[src/rtl/alu_op_arbiter_if.sv]
// Bundled request, datapath and response signals of alu_op_arbiter.
// Handshake rule for req0, req1 and rsp: a transfer happens on a rising edge where valid and ready are both high; the producer holds valid and payload stable until then.
interface alu_op_arbiter_if #(
  parameter int WIDTH = 8
);
  logic             req0_valid;
  logic             req0_ready;
  logic [1:0]       req0_op;
  logic [WIDTH-1:0] req0_a;
  logic [WIDTH-1:0] req0_b;

  logic             req1_valid;
  logic             req1_ready;
  logic [1:0]       req1_op;
  logic [WIDTH-1:0] req1_a;
  logic [WIDTH-1:0] req1_b;

  logic [WIDTH-1:0] alu_a;
  logic [WIDTH-1:0] alu_b;
  logic [1:0]       alu_op;
  logic [WIDTH-1:0] alu_c;

  logic             rsp_valid;
  logic             rsp_ready;
  logic             rsp_id;
  logic [WIDTH-1:0] rsp_data;

  // Arbiter side.
  modport slave (
    input  req0_valid, req0_op, req0_a, req0_b,
    output req0_ready,
    input  req1_valid, req1_op, req1_a, req1_b,
    output req1_ready,
    output alu_a, alu_b, alu_op,
    input  alu_c,
    output rsp_valid, rsp_id, rsp_data,
    input  rsp_ready
  );

  // Requester / datapath / consumer side.
  modport master (
    output req0_valid, req0_op, req0_a, req0_b,
    input  req0_ready,
    output req1_valid, req1_op, req1_a, req1_b,
    input  req1_ready,
    input  alu_a, alu_b, alu_op,
    output alu_c,
    input  rsp_valid, rsp_id, rsp_data,
    output rsp_ready
  );
endinterface

[src/rtl/alu_op_arbiter.sv]
// Two-requester sequencer for the shared 8-bit gate datapath: IDLE -> ISSUE -> RESP.
// Define ALU_ARB_ROUND_ROBIN_EN for round-robin ties; otherwise requester 0 has fixed priority. WIDTH must be a multiple of 4.
module alu_op_arbiter #(
  parameter int WIDTH = 8
) (
  input  logic               clk,
  input  logic               rst,
  alu_op_arbiter_if.slave    bus,
  output logic               busy,
  output logic [1:0]         state_dbg
);

  typedef enum logic [1:0] {
    S_IDLE  = 2'd0,
    S_ISSUE = 2'd1,
    S_RESP  = 2'd2
  } state_t;

  state_t           state_q;
  state_t           state_d;
  logic             accept;
  logic             any_valid;
  logic             tie_winner;
  logic             grant_id;

  logic [1:0]       op_q;
  logic [WIDTH-1:0] a_q;
  logic [WIDTH-1:0] b_q;
  logic             id_q;
  logic [WIDTH-1:0] rsp_data_q;
  logic             rsp_id_q;

`ifdef ALU_ARB_ROUND_ROBIN_EN
  logic last_q;

  // Reset to 1 so requester 0 wins the first tie.
  always_ff @(posedge clk or posedge rst) begin
    if (rst) begin
      last_q <= 1'b1;
    end else if (accept) begin
      last_q <= grant_id;
    end
  end

  assign tie_winner = ~last_q;
`else
  assign tie_winner = 1'b0;
`endif

  assign any_valid = bus.req0_valid | bus.req1_valid;

  always_comb begin
    grant_id = 1'b0;
    if (bus.req0_valid && bus.req1_valid) begin
      grant_id = tie_winner;
    end else if (bus.req1_valid) begin
      grant_id = 1'b1;
    end
  end

  // Next-state and accept decode; rst gates accept so readies read 0 during reset.
  always_comb begin
    state_d = state_q;
    accept  = 1'b0;
    case (state_q)
      S_IDLE: begin
        if (any_valid && !rst) begin
          accept  = 1'b1;
          state_d = S_ISSUE;
        end
      end
      S_ISSUE: state_d = S_RESP;
      S_RESP: begin
        if (bus.rsp_ready) begin
          state_d = S_IDLE;
        end
      end
      default: state_d = S_IDLE;
    endcase
  end

  always_ff @(posedge clk or posedge rst) begin
    if (rst) begin
      state_q    <= S_IDLE;
      op_q       <= 2'b00;
      a_q        <= '0;
      b_q        <= '0;
      id_q       <= 1'b0;
      rsp_data_q <= '0;
      rsp_id_q   <= 1'b0;
    end else begin
      state_q <= state_d;
      if (accept) begin
        op_q <= grant_id ? bus.req1_op : bus.req0_op;
        a_q  <= grant_id ? bus.req1_a  : bus.req0_a;
        b_q  <= grant_id ? bus.req1_b  : bus.req0_b;
        id_q <= grant_id;
      end
      if (state_q == S_ISSUE) begin
        rsp_data_q <= bus.alu_c;
        rsp_id_q   <= id_q;
      end
    end
  end

  // Datapath operands come straight from the capture registers, so they hold between issues.
  assign bus.alu_a      = a_q;
  assign bus.alu_b      = b_q;
  assign bus.alu_op     = op_q;
  assign bus.req0_ready = accept & ~grant_id;
  assign bus.req1_ready = accept &  grant_id;
  assign bus.rsp_valid  = (state_q == S_RESP);
  assign bus.rsp_id     = rsp_id_q;
  assign bus.rsp_data   = rsp_data_q;
  assign busy           = (state_q != S_IDLE);
  assign state_dbg      = state_q;

endmodule
[src/flat_wrapper.sv]
// flat-port wrapper written by rule: the top's interface ports become plain ports
module alu_op_arbiter_flat 
#(
  parameter int WIDTH = 8
)
  (clk, rst, busy, state_dbg, bus_req0_valid, bus_req0_op, bus_req0_a, bus_req0_b, bus_req0_ready, bus_req1_valid, bus_req1_op, bus_req1_a, bus_req1_b, bus_req1_ready, bus_alu_a, bus_alu_b, bus_alu_op, bus_alu_c, bus_rsp_valid, bus_rsp_id, bus_rsp_data, bus_rsp_ready);
  alu_op_arbiter_if #(.WIDTH(WIDTH)) bus_i ();
  input  logic clk;
  input  logic rst;
  output logic busy;
  output logic [1:0] state_dbg;
  input wire logic [$bits(bus_i.req0_valid)-1:0] bus_req0_valid;
  input wire logic [$bits(bus_i.req0_op)-1:0] bus_req0_op;
  input wire logic [$bits(bus_i.req0_a)-1:0] bus_req0_a;
  input wire logic [$bits(bus_i.req0_b)-1:0] bus_req0_b;
  output wire logic [$bits(bus_i.req0_ready)-1:0] bus_req0_ready;
  input wire logic [$bits(bus_i.req1_valid)-1:0] bus_req1_valid;
  input wire logic [$bits(bus_i.req1_op)-1:0] bus_req1_op;
  input wire logic [$bits(bus_i.req1_a)-1:0] bus_req1_a;
  input wire logic [$bits(bus_i.req1_b)-1:0] bus_req1_b;
  output wire logic [$bits(bus_i.req1_ready)-1:0] bus_req1_ready;
  output wire logic [$bits(bus_i.alu_a)-1:0] bus_alu_a;
  output wire logic [$bits(bus_i.alu_b)-1:0] bus_alu_b;
  output wire logic [$bits(bus_i.alu_op)-1:0] bus_alu_op;
  input wire logic [$bits(bus_i.alu_c)-1:0] bus_alu_c;
  output wire logic [$bits(bus_i.rsp_valid)-1:0] bus_rsp_valid;
  output wire logic [$bits(bus_i.rsp_id)-1:0] bus_rsp_id;
  output wire logic [$bits(bus_i.rsp_data)-1:0] bus_rsp_data;
  input wire logic [$bits(bus_i.rsp_ready)-1:0] bus_rsp_ready;
  assign bus_i.req0_valid = bus_req0_valid;
  assign bus_i.req0_op = bus_req0_op;
  assign bus_i.req0_a = bus_req0_a;
  assign bus_i.req0_b = bus_req0_b;
  assign bus_req0_ready = bus_i.req0_ready;
  assign bus_i.req1_valid = bus_req1_valid;
  assign bus_i.req1_op = bus_req1_op;
  assign bus_i.req1_a = bus_req1_a;
  assign bus_i.req1_b = bus_req1_b;
  assign bus_req1_ready = bus_i.req1_ready;
  assign bus_alu_a = bus_i.alu_a;
  assign bus_alu_b = bus_i.alu_b;
  assign bus_alu_op = bus_i.alu_op;
  assign bus_i.alu_c = bus_alu_c;
  assign bus_rsp_valid = bus_i.rsp_valid;
  assign bus_rsp_id = bus_i.rsp_id;
  assign bus_rsp_data = bus_i.rsp_data;
  assign bus_i.rsp_ready = bus_rsp_ready;
  alu_op_arbiter #(.WIDTH(WIDTH)) u_core (.clk(clk), .rst(rst), .bus(bus_i), .busy(busy), .state_dbg(state_dbg));
endmodule
[config.mk]
export PLATFORM = asap7
export DESIGN_NAME = alu_op_arbiter_flat
export DESIGN_NICKNAME = d
export VERILOG_FILES = /design/src/rtl/alu_op_arbiter_if.sv /design/src/rtl/alu_op_arbiter.sv /design/src/flat_wrapper.sv
export SDC_FILE = /design/constraint.sdc
export NUM_CORES = 1
export LEC_CHECK = 0
export BUFFER_PORTS_ARGS = -buffer_cell BUFx4_ASAP7_75t_R
export CAP_MARGIN = 15
export CORE_MARGIN = 1.2
export CORE_UTILIZATION = 42
export CORNER = BC
export CTS_CLUSTER_SIZE = 28
export DETAILED_ROUTE_END_ITERATION = 12
export GPL_TIMING_DRIVEN = 0
export PLACE_DENSITY = 0.7
export SLEW_MARGIN = 15
export SYNTH_ARGS = -nofsm -noshare
export SYNTH_HDL_FRONTEND = slang
export SYNTH_SLANG_ARGS = --single-unit
[constraint.sdc]
# times in ps, capacitances in fF
create_clock -name clk -period 220 [get_ports clk]
set_clock_uncertainty 10 [all_clocks]
set_input_delay 0 -clock clk [delete_from_list [all_inputs] [get_ports clk]]
set_output_delay 0 -clock clk [all_outputs]
set_load 1 [all_outputs]
Word-level counts from Yosys, hierarchy flattened

Index checks and enable logic that the tools add are counted.

Reduce and logical (&&, ||, !) cells: 6
Equality and inequality tests: 4
Mux-type cells: 10
Bitwise logic cells: 4

Operators by type and width:

| kind                                                 | count |
|---|---|
| 2-to-1 mux 8 bit                                     | 2 |
| 2-to-1 mux 2 bit                                     | 3 |
| case mux 2 bit (3 select lines)                      | 1 |
| 2-to-1 mux 1 bit                                     | 4 |
| != test 2 x 1 -> 1 bit (second input constant)       | 2 |
| bitwise AND 1 bit                                    | 2 |
| equality test 2 x 1 -> 1 bit (second input constant) | 1 |
| equality test 2 bit (second input constant)          | 1 |
| logical AND 1 bit                                    | 2 |
| zero test 2 bit                                      | 1 |
| AND reduction 2 bit                                  | 1 |
| nonzero test 2 bit                                   | 1 |
| zero test 1 bit                                      | 1 |
| inverter 1 bit                                       | 1 |
| OR 1 bit                                             | 1 |

Output and inout port bits: 33
Bits of input ports: 49
Register bits after elaboration: 30
Word-level logic and storage cells: 31

Longest topological paths before layout

Gate-level depths: netlist of run 1.

Word-level depth: 5
Gate-level depth with buffers: 5
Mapped depth without buffers: 3

Worst setup path before layout of run 1

OpenSTA, ideal clock, no wires.

Kind: reg2reg
Start point: reg u_core.state_q[1] (netlist: u_core.state_dbg[1])
End point: reg u_core.a_q[0] (netlist: u_core.bus.alu_a[0])
Arrival: 136.5 ps
Setup time: 14.7 ps
Clock period less this slack: 161.2 ps
Path buffers: 1
Stages on the path, launching flop included: 5
Setup slack: 58.8 ps
Required time: 195.3 ps
Cell sequence: DFFASRHQNx1 > OA211x2 > NAND2x2 > BUFx6f > OA31x2

Longest elaborated chain between the ends: 2

Ends and longest elaborated chain:

| item                   | RTL line             | RTL |
|---|---|---|
| start, declared        | alu_op_arbiter.sv:19 | `state_t state_q;` |
| start signal, assigned | alu_op_arbiter.sv:92 | `state_q <= state_d;` |
| zero test 2 bit        | alu_op_arbiter.sv:65 | `case (state_q)` |
| 2-to-1 mux 1 bit       | alu_op_arbiter.sv:65 |  |
| end signal, assigned   | alu_op_arbiter.sv:95 | `a_q <= grant_id ? bus.req1_a : bus.req0_a;` |
| end, declared          | alu_op_arbiter.sv:27 | `logic [WIDTH-1:0] a_q;` |

No other way between the ends.
A chain may end at the register's enable or synchronous reset.

Final worst setup path of run 1

Start point: reg u_core.state_q[1] (netlist: u_core.state_dbg[1])
End point: out bus_req1_ready

Longest elaborated chain between the ends: 3

Ends and longest elaborated chain:

| item              | RTL line              | RTL |
|---|---|---|
| zero test 2 bit   | alu_op_arbiter.sv:65  |  |
| 2-to-1 mux 1 bit  | alu_op_arbiter.sv:65  |  |
| bitwise AND 1 bit | alu_op_arbiter.sv:111 | `assign bus.req1_ready = accept & grant_id;` |
| end, declared     | flat_wrapper.sv:21    | `output wire logic [$bits(bus_i.req1_ready)-1:0] bus_req1_ready;` |

No other way between the ends.

==> results_dict.tcl, run 1 <==
set metrics [dict create \
    run_status "completed" \
    grt_pass1_wl_um 1120 \
    combPwrFrac_pct 54.8 \
    finalSetupViolCount 0 \
    final_common_cell "BUFx2" \
    ys_types 19 \
    final_cell_mix "105 x BUFx2, 81 x BUFx4, 33 x INVx1, 30 x DFFASRHQNx1, 30 x TIEHIx1" \
    worst_slew_pin_slew_ps 126 \
    cts_buffers 5 \
    ir_worst_vdd_mv 4.97 \
    p_int_w 0.000831 \
    postCtsSetupBuffers 0 \
    num_antenna_cells 0 \
    vias_per_cell 5.46 \
    fin_area_sq_um 44.5 \
    path_class "register to output port" \
    endpoint "bus_req1_ready" \
    place_inst 346 \
    fmax_mhz 4910 \
    worstRegToRegCells 5 \
    crit_slowest_cell "DFFASRHQNx1" \
    cp.required_ps 210 \
    die_w_um 10.3 \
    n_fill_cell 290 \
    grt_usage_pct 8.65 \
    hold_viol 0 \
    yosys_warnings 1 \
    endpoint_kind "output port" \
    cts_sinks 30 \
    ios 82 \
    cts-root-buf "BUFx2" \
    slew_headroom_pct 60.5 \
    wl_um 697 \
    slew_violations 0 \
    dieArea_sq_um 105 \
    wire_per_inst_um 1.57 \
    arrival_ps 194 \
    vias 2429 \
    p_seq_share_pct 31.6 \
    cts_htree_levels 2 \
    routed.top_layer "M5" \
    rows 28 \
    m2Wirelength_um 230 \
    clk_latency_ps 37 \
    place_area_sq_um 37.1 \
    syn_avg_cell_area_sq_um 0.144 \
    fin_cells 445 \
    initial_core_util_pct 44.0 \
    cp_cell_sequence "OA211x2 > NAND2x2 > BUFx6f > NOR2x1 > BUFx4" \
    p_clk_share_pct 13.5 \
    switchingPower_w 0.000329 \
    tritoncts "done" \
    grt_overflow_total 0 \
    grt_pass1_vias 2482 \
    drc_errors 0 \
    numPortBuffers 81 \
    wl_m4_um 73 \
    first_iter_violations 33 \
    dr.pass1.iters 4 \
    max_cap_viol_count 0 \
    area_growth_pct 72.0 \
    fin_crit_sh_pct 92.6 \
    die_h_um 10.3 \
    fin_ws_ps 16.3 \
    coreArea_sq_um 58.8 \
    layout.nets 437 \
    grt_max_degree 40 \
    reg2reg_setup_slack_ps 32 \
    min_path_type "input pin to register" \
    drtAntennaViolNets 0 \
    pre_cts_slack_ps 51.1 \
    layout-drive-gt1-share_pct 62.7 \
    p_per_area_mw_per_mm2 26000 \
    start_kind "register" \
    place.gp.congestion 0.539 \
    synth-seq-cells 30 \
    crit_fanout 10 \
    cp-startpoint "u_core.state_dbg[1]" \
    synthesis.area_sq_um 25.9 \
    synthCells 180 \
    r2r-end "u_core.bus.alu_b[0]" \
    final_util_pct 75.8 \
    switching_share_pct 28.4 \
    reg2reg_from "u_core.state_dbg[1]" \
    leakage_nw 23.0 \
    slowest_delay_ps 53 \
    fin_tns_setup_ps 0 \
    min_period_ps 204 \
    rsz0062_at_grt "false" \
    clockBufferDepth 2 \
    m3_length_um 340 \
    clk_pin_slew_ps 22 \
    seq_area_frac_synth_pct 43.9 \
    dp.final_hpwl_um 455 \
]
[metal layers]
metal	vias to the layer above	GRT usage, %
M3	135	18.1
M4	46	3.72
M2	1258	16.4
M7	-	0
M6	0	0
M1	990	-
M5	0	3.99
[what timing repair did]
| action | 4_1_cts | 5_1_grt |
|---|---|---|
| endpoints found under the hold margin | 27 | 0 |
| resized for setup | 0 | 0 |
| hold buffers | 91 | 0 |
[metrics by stage]
stage / total power, W / hold WS [ps]
6_report: 0.00116 / 2.39
5_1_grt: 0.00120 / 2.20
4_1_cts: 0.00116 / 2.05
3_5_place_dp: 0.000928 / 13.6
3_3_place_gp: 0.000924 / 13.7
2_1_floorplan: 0.000698 / -3.20
[how the worst min path moves through the flow]
stage / from / cells after the start / end / slack [ps]
after floorplan: bus_rsp_ready / 2 / u_core.state_dbg[1] / -3
after global placement: bus_rsp_ready / 3 / u_core.state_dbg[1] / 14
after detailed placement: bus_rsp_ready / 3 / u_core.state_dbg[1] / 14
after CTS: rst / 5 / u_core.state_dbg[0] / 2
after global routing: rst / 5 / u_core.state_dbg[0] / 2
final: rst / 5 / u_core.state_dbg[0] / 2
[final cells by class]
| type | instances | area [sq um] | area share, % |
|---|---|---|---|
| repair buffers | 172 | 14.9 | 33.5 |
| multi-input cells | 101 | 11.7 | 26.4 |
| flip-flops and latches | 30 | 11.4 | 25.5 |
| well taps | 56 | 1.63 | 3.67 |
| inverters | 34 | 1.52 | 3.40 |
| tie cells | 30 | 1.31 | 2.95 |
| plain buffers | 14 | 1.22 | 2.75 |
| clock buffers | 8 | 0.846 | 1.90 |
[logic make-up (layout without fill, tap and decap cells)]
| family | after synthesis | after routing | synth area share [%] |
|---|---|---|---|
| AO/OA/AOI/OAI | 68 | 68 | 34.0 |
| buffers and inverters | 48 | 228 | 10.6 |
| AND/OR/NAND/NOR | 33 | 33 | 11.4 |
| other | 1 | 30 | 0.169 |
| flip-flops | 30 | 30 | 43.9 |
[power groups by stage]
stage	Combinational [W]	Sequential [W]	Clock, W
after global placement	0.000551	0.000373	0
final	0.000636	0.000367	0.000157
after global routing	0.000666	0.000371	0.000166
after detailed placement	0.000553	0.000374	0
after CTS	0.000637	0.000367	0.000159
after floorplan	0.000327	0.000371	0
[cell usage after synthesis]
cell type    count  area share [%]
INVx3            1            0.28
OA211x2          1            0.45
AND2x2           2            0.68
OR3x1            8             2.7
NAND2x2          1            0.56
BUFx6f           2             1.1
BUFx2            8             2.3
NAND2x1          2            0.68
OA21x2          27              11
NOR2x1           1            0.34
OAI21x1          1            0.45
AO21x1          20             6.8
DFFASRHQNx1     30              44
TIEHIx1          1            0.17
AOI21x1          1            0.45
INVx1           33             5.6
BUFx3            4             1.4
OA31x2          18              15
AND3x1          19             6.4
[state kept, by name, summed over array words and instances (netlist names)]
register and cells:
u_core.bus.alu_a 8, u_core.bus.alu_b 8, u_core.bus.alu_op 2, u_core.bus.rsp_data 8, u_core.bus.rsp_id 1, u_core.id_q 1
u_core.state_dbg 2
[worst max-delay path, delay by kind of cell (launching register included)]
| family | cells | cell delay, ps |
|---|---|---|
| flops | 1 | 53 |
| compound gates | 1 | 40 |
| buf+inv | 2 | 38 |
| simple gates | 2 | 24 |
No activity file was read; power rests on OpenSTA's default activity.
==> inputs of run 2 (changes only) <==
Clock period 220 ps to 200 ps, I/O delays scaled along.
==> results_dict.tcl, run 2 (synthesis gave the netlist of run 1 again) <==
set metrics [dict create \
    rsz0062_at_grt "false" \
    slew_headroom_pct 61.7 \
    area_growth_pct 74.7 \
    cp_cell_sequence "OA211x2 > NAND2x2 > BUFx6f > BUFx3 > OA31x2 > BUFx2" \
    cts_buffers 5 \
    min_path_type "input pin to register" \
    cts_htree_levels 2 \
    slowest_delay_ps 46 \
    path_class "register to register" \
    grt_pass1_vias 2490 \
    numPortBuffers 81 \
    wl_um 712 \
    fin_crit_sh_pct 94.2 \
    arrival_ps 203 \
    grt_pass1_wl_um 1130 \
    tritoncts "done" \
    crit_slowest_cell "DFFASRHQNx1" \
    fmax_mhz 5310 \
    fin_tns_setup_ps 0 \
    layout-drive-gt1-share_pct 63.5 \
    clockBufferDepth 2 \
    ios 82 \
    ir_worst_vdd_mv 5.53 \
    leakage_nw 23.8 \
    cp.required_ps 215 \
    vias_per_cell 5.52 \
    fin_ws_ps 11.6 \
    vias 2500 \
    final_common_cell "BUFx2" \
    power_w 0.00129 \
    rows 28 \
    finalSetupViolCount 0 \
    grt_overflow_total 0 \
    die_h_um 10.3 \
    start_kind "register" \
    clk_latency_ps 37 \
    min_period_ps 188 \
    hold_viol 0 \
    p_per_area_mw_per_mm2 28600 \
    final_cell_mix "106 x BUFx2, 81 x BUFx4, 33 x INVx1, 30 x DFFASRHQNx1, 30 x TIEHIx1" \
    endpoint_kind "register" \
    cts-root-buf "BUFx2" \
    slew_violations 0 \
    max_cap_viol_count 0 \
    crit_fanout 6 \
    dr.pass1.iters 4 \
    holdWs_ps 5.06 \
    initial_core_util_pct 44.0 \
    clk_pin_slew_ps 22 \
    grt_max_degree 40 \
    drtAntennaViolNets 0 \
    coreArea_sq_um 58.8 \
    die_w_um 10.3 \
    dieArea_sq_um 105 \
    dp.final_hpwl_um 455 \
    wire_per_inst_um 1.57 \
    run_status "completed" \
    layout.nets 445 \
    worst_slew_pin_slew_ps 123 \
    final_util_pct 76.9 \
    cts_sinks 30 \
    drc_errors 0 \
    grt_usage_pct 8.72 \
    first_iter_violations 41 \
    num_antenna_cells 0 \
    place.gp.congestion 0.539 \
    pre_cts_slack_ps 31.1 \
]
run 2: cell types whose count changed in the layout (fill, tap and decap cells not counted):
cell and change:
BUFx3 +7, BUFx2 +1
run 2: stage by stage:
step                      cell area (sq um)  cells
after floorplan                        27.2    209
after global placement                 37.1    346
after detailed placement               37.1    346
after CTS                              44.6    446
after global routing                   45.2    453
final                                  45.2    453
run 2: cell type report:
class	instances	area, sq um
plain buffers	14	1.22
clock buffers	8	0.846
fillers	288	13.6
inverters	34	1.52
multi-input cells	101	11.7
flip-flops and latches	30	11.4
well taps	56	1.63
tie cells	30	1.31
repair buffers	180	15.6
run 2: worst max-delay path: cells and delay by family, from the launching register on:
| family | cells | cell delay, ps |
|---|---|---|
| compound gates | 2 | 58 |
| buf+inv | 3 | 46 |
| flops | 1 | 46 |
| simple gates | 1 | 15 |
run 2: metal layers:
layer  up-vias  wire length [um]  global-route usage (%)
M1        1006                 -                       -
M2        1283               227                    16.3
M3         165               352                    18.4
M4          46                82                    3.96
M5           0                50                    3.90
M6           0                 0                       0
M7           -                 0                       0
run 2: timing repair:
action / in CTS / in global routing
gates resized for setup: 0 / 0
hold endpoints to repair: 27 / 1
hold buffers: 91 / 1
setup buffers: 1 / 6
endpoints found under the setup margin: 1 / 1
pin swaps: 0 / 2
run 2: path summary, 6_finish.rpt:
path                       slack [ps]  depth (start not counted)                start                    to
max                                12                          6  u_core.state_dbg[1]  u_core.bus.alu_op[0]
max in group asynchronous         130                          4                  rst   u_core.bus.alu_b[3]
max reg2reg                        12                          6  u_core.state_dbg[1]  u_core.bus.alu_op[0]
min reg2reg                        27                          1          u_core.id_q     u_core.bus.rsp_id
min                                 5                          5        bus_req0_a[2]   u_core.bus.alu_a[2]
min in group asynchronous          15                          4                  rst   u_core.bus.alu_a[7]
run 2: power breakdown:
group | internal, W | total [W] | switching (W)
logic | 0.000460 | 0.000718 | 0.000258
clock network | 0.0000958 | 0.000173 | 0.0000776
registers | 0.000371 | 0.000402 | 0.0000309
==> inputs of run 3 (changes only) <==
Settings changed: PLACE_DENSITY 0.7 to 0.72.
==> results_dict.tcl, run 3 (synthesis gave the netlist of run 1 again) <==
set metrics [dict create \
    worst_slew_pin_slew_ps 117 \
    wire_per_inst_um 1.59 \
    layout.nets 440 \
    initial_core_util_pct 44.0 \
    reg2reg_setup_slack_ps 25 \
    area_growth_pct 73.3 \
    cp.required_ps 190 \
    p_per_area_mw_per_mm2 29000 \
    die_w_um 10.3 \
    endpoint_kind "output port" \
    whs_path_depth 5 \
    clk_latency_ps 37 \
    worstHoldStart "rst" \
    drc_errors 0 \
    clockBufferDepth 2 \
    hold_viol 0 \
    min_period_ps 192 \
    final_cell_mix "104 x BUFx2, 81 x BUFx4, 33 x INVx1, 30 x DFFASRHQNx1, 30 x TIEHIx1" \
    n_fill_cell 283 \
    cts_sinks 30 \
    min_path_type "input pin to register" \
    clk_pin_slew_ps 23 \
    arrival_ps 182 \
    slew_violations 0 \
    crit_fanout 10 \
    fin_cells 448 \
    layout-drive-gt1-share_pct 63.0 \
    path_class "register to output port" \
    grt_max_degree 40 \
    cts-root-buf "BUFx2" \
    fin_tns_setup_ps 0 \
    rsz0062_at_grt "false" \
    fmax_mhz 5200 \
    worstRegToRegCells 5 \
    tritoncts "done" \
    dieArea_sq_um 105 \
    rows 28 \
    leakage_nw 23.4 \
    place.gp.congestion 0.529 \
    die_h_um 10.3 \
    start_kind "register" \
    final_common_cell "BUFx2" \
    first_iter_violations 25 \
    ir_worst_vdd_mv 6.63 \
    wl_um 712 \
    place_inst 346 \
    numPortBuffers 81 \
    vias 2509 \
    ios 82 \
    run_status "completed" \
    vias_per_cell 5.60 \
    dp.final_hpwl_um 471 \
    cts_resized 0 \
    grt_pass1_wl_um 1170 \
    fin_crit_sh_pct 96.1 \
    cts_htree_levels 2 \
    grt_overflow_total 0 \
    min_to "u_core.state_dbg[0]" \
    grt_usage_pct 8.94 \
    cts_buffers 5 \
    m3_length_um 357 \
    num_antenna_cells 0 \
    reg2reg_from "u_core.state_dbg[1]" \
    max_cap_viol_count 0 \
    coreArea_sq_um 58.8 \
    dr.pass1.iters 3 \
    finalSetupViolCount 0 \
    grt_pass1_vias 2538 \
    slew_headroom_pct 63.3 \
    wl_m4_um 85 \
    r2r-end "u_core.bus.alu_a[2]" \
    drtAntennaViolNets 0 \
    m2Wirelength_um 228 \
]
## run 3: cell types whose count changed in the layout (fill, tap and decap cells not counted), sizes merged
| cell | change |
|---|---|
| BUF | -6 |
| INV | +1 |
## run 3: layout make-up
type | instances | area [sq um] | area share (%)
well taps | 56 | 1.63 | 3.64
tie cells | 30 | 1.31 | 2.92
clock inverters | 1 | 0.0729 | 0.162
inverters | 34 | 1.52 | 3.38
repair buffers | 175 | 15.2 | 33.8
flip-flops and latches | 30 | 11.4 | 25.3
plain buffers | 14 | 1.22 | 2.73
clock buffers | 7 | 0.831 | 1.85
multi-input cells | 101 | 11.7 | 26.2
## run 3: how the worst max path moves through the flow
stage	endpoint	cells past startpoint	from	slack (ps)
after detailed placement	u_core.bus.alu_b[4]	4	u_core.state_dbg[1]	31
final	bus_req1_ready	5	u_core.state_dbg[1]	8
after floorplan	u_core.bus.alu_a[0]	4	u_core.state_dbg[1]	39
after CTS	bus_req1_ready	5	u_core.state_dbg[0]	2
after global placement	u_core.bus.alu_b[2]	4	u_core.state_dbg[1]	31
after global routing	bus_req1_ready	5	u_core.state_dbg[1]	1
## run 3: per-stage QoR
| stage | cell area, sq um | total power (W) | utilization, % | worst slack, ps | hold slack (ps) |
|---|---|---|---|---|---|
| 2_1_floorplan | 27.2 | 0.000768 | - | 38.8 | -3.20 |
| 5_1_grt | 44.9 | 0.00135 | 76.3 | 1.22 | 2.77 |
| 3_3_place_gp | 37.1 | 0.00102 | 63.0 | 31.5 | 13.6 |
| 6_report | 44.9 | 0.00130 | 76.3 | 7.75 | 2.01 |
| 4_1_cts | 44.7 | 0.00130 | 76.0 | 2.09 | 2.06 |
| 3_5_place_dp | 37.1 | 0.00102 | 63.0 | 31.2 | 14.9 |
## run 3: repair_timing
item	4_1_cts	5_1_grt
hold endpoints to repair	27	0
pin swaps	0	1
setup endpoints to repair	1	1
hold buffers	91	0
setup buffers	1	2
## run 3: where the power goes
group          leakage, nW  switching (W)  internal [W]
sequential            3.64      0.0000315      0.000371
clock                0.723      0.0000819      0.000103
combinational         19.1       0.000258      0.000455
total                 23.4       0.000371      0.000929
## run 3: critical path, stage by stage, from the launching register on
cell and delay, ps:
DFFASRHQNx1 46, OA211x2 34, NAND2x2 14, BUFx6f 19
NOR2x1 10, BUFx4 19
## run 3: routing by layer
metal	vias up	part of all wire [%]	track usage (%)
M5	0	5.6	3.99
M2	1322	32	16.7
M6	0	0	0
M3	148	50	19.0
M4	43	12	3.84
M7	-	0	0
M1	996	-	-
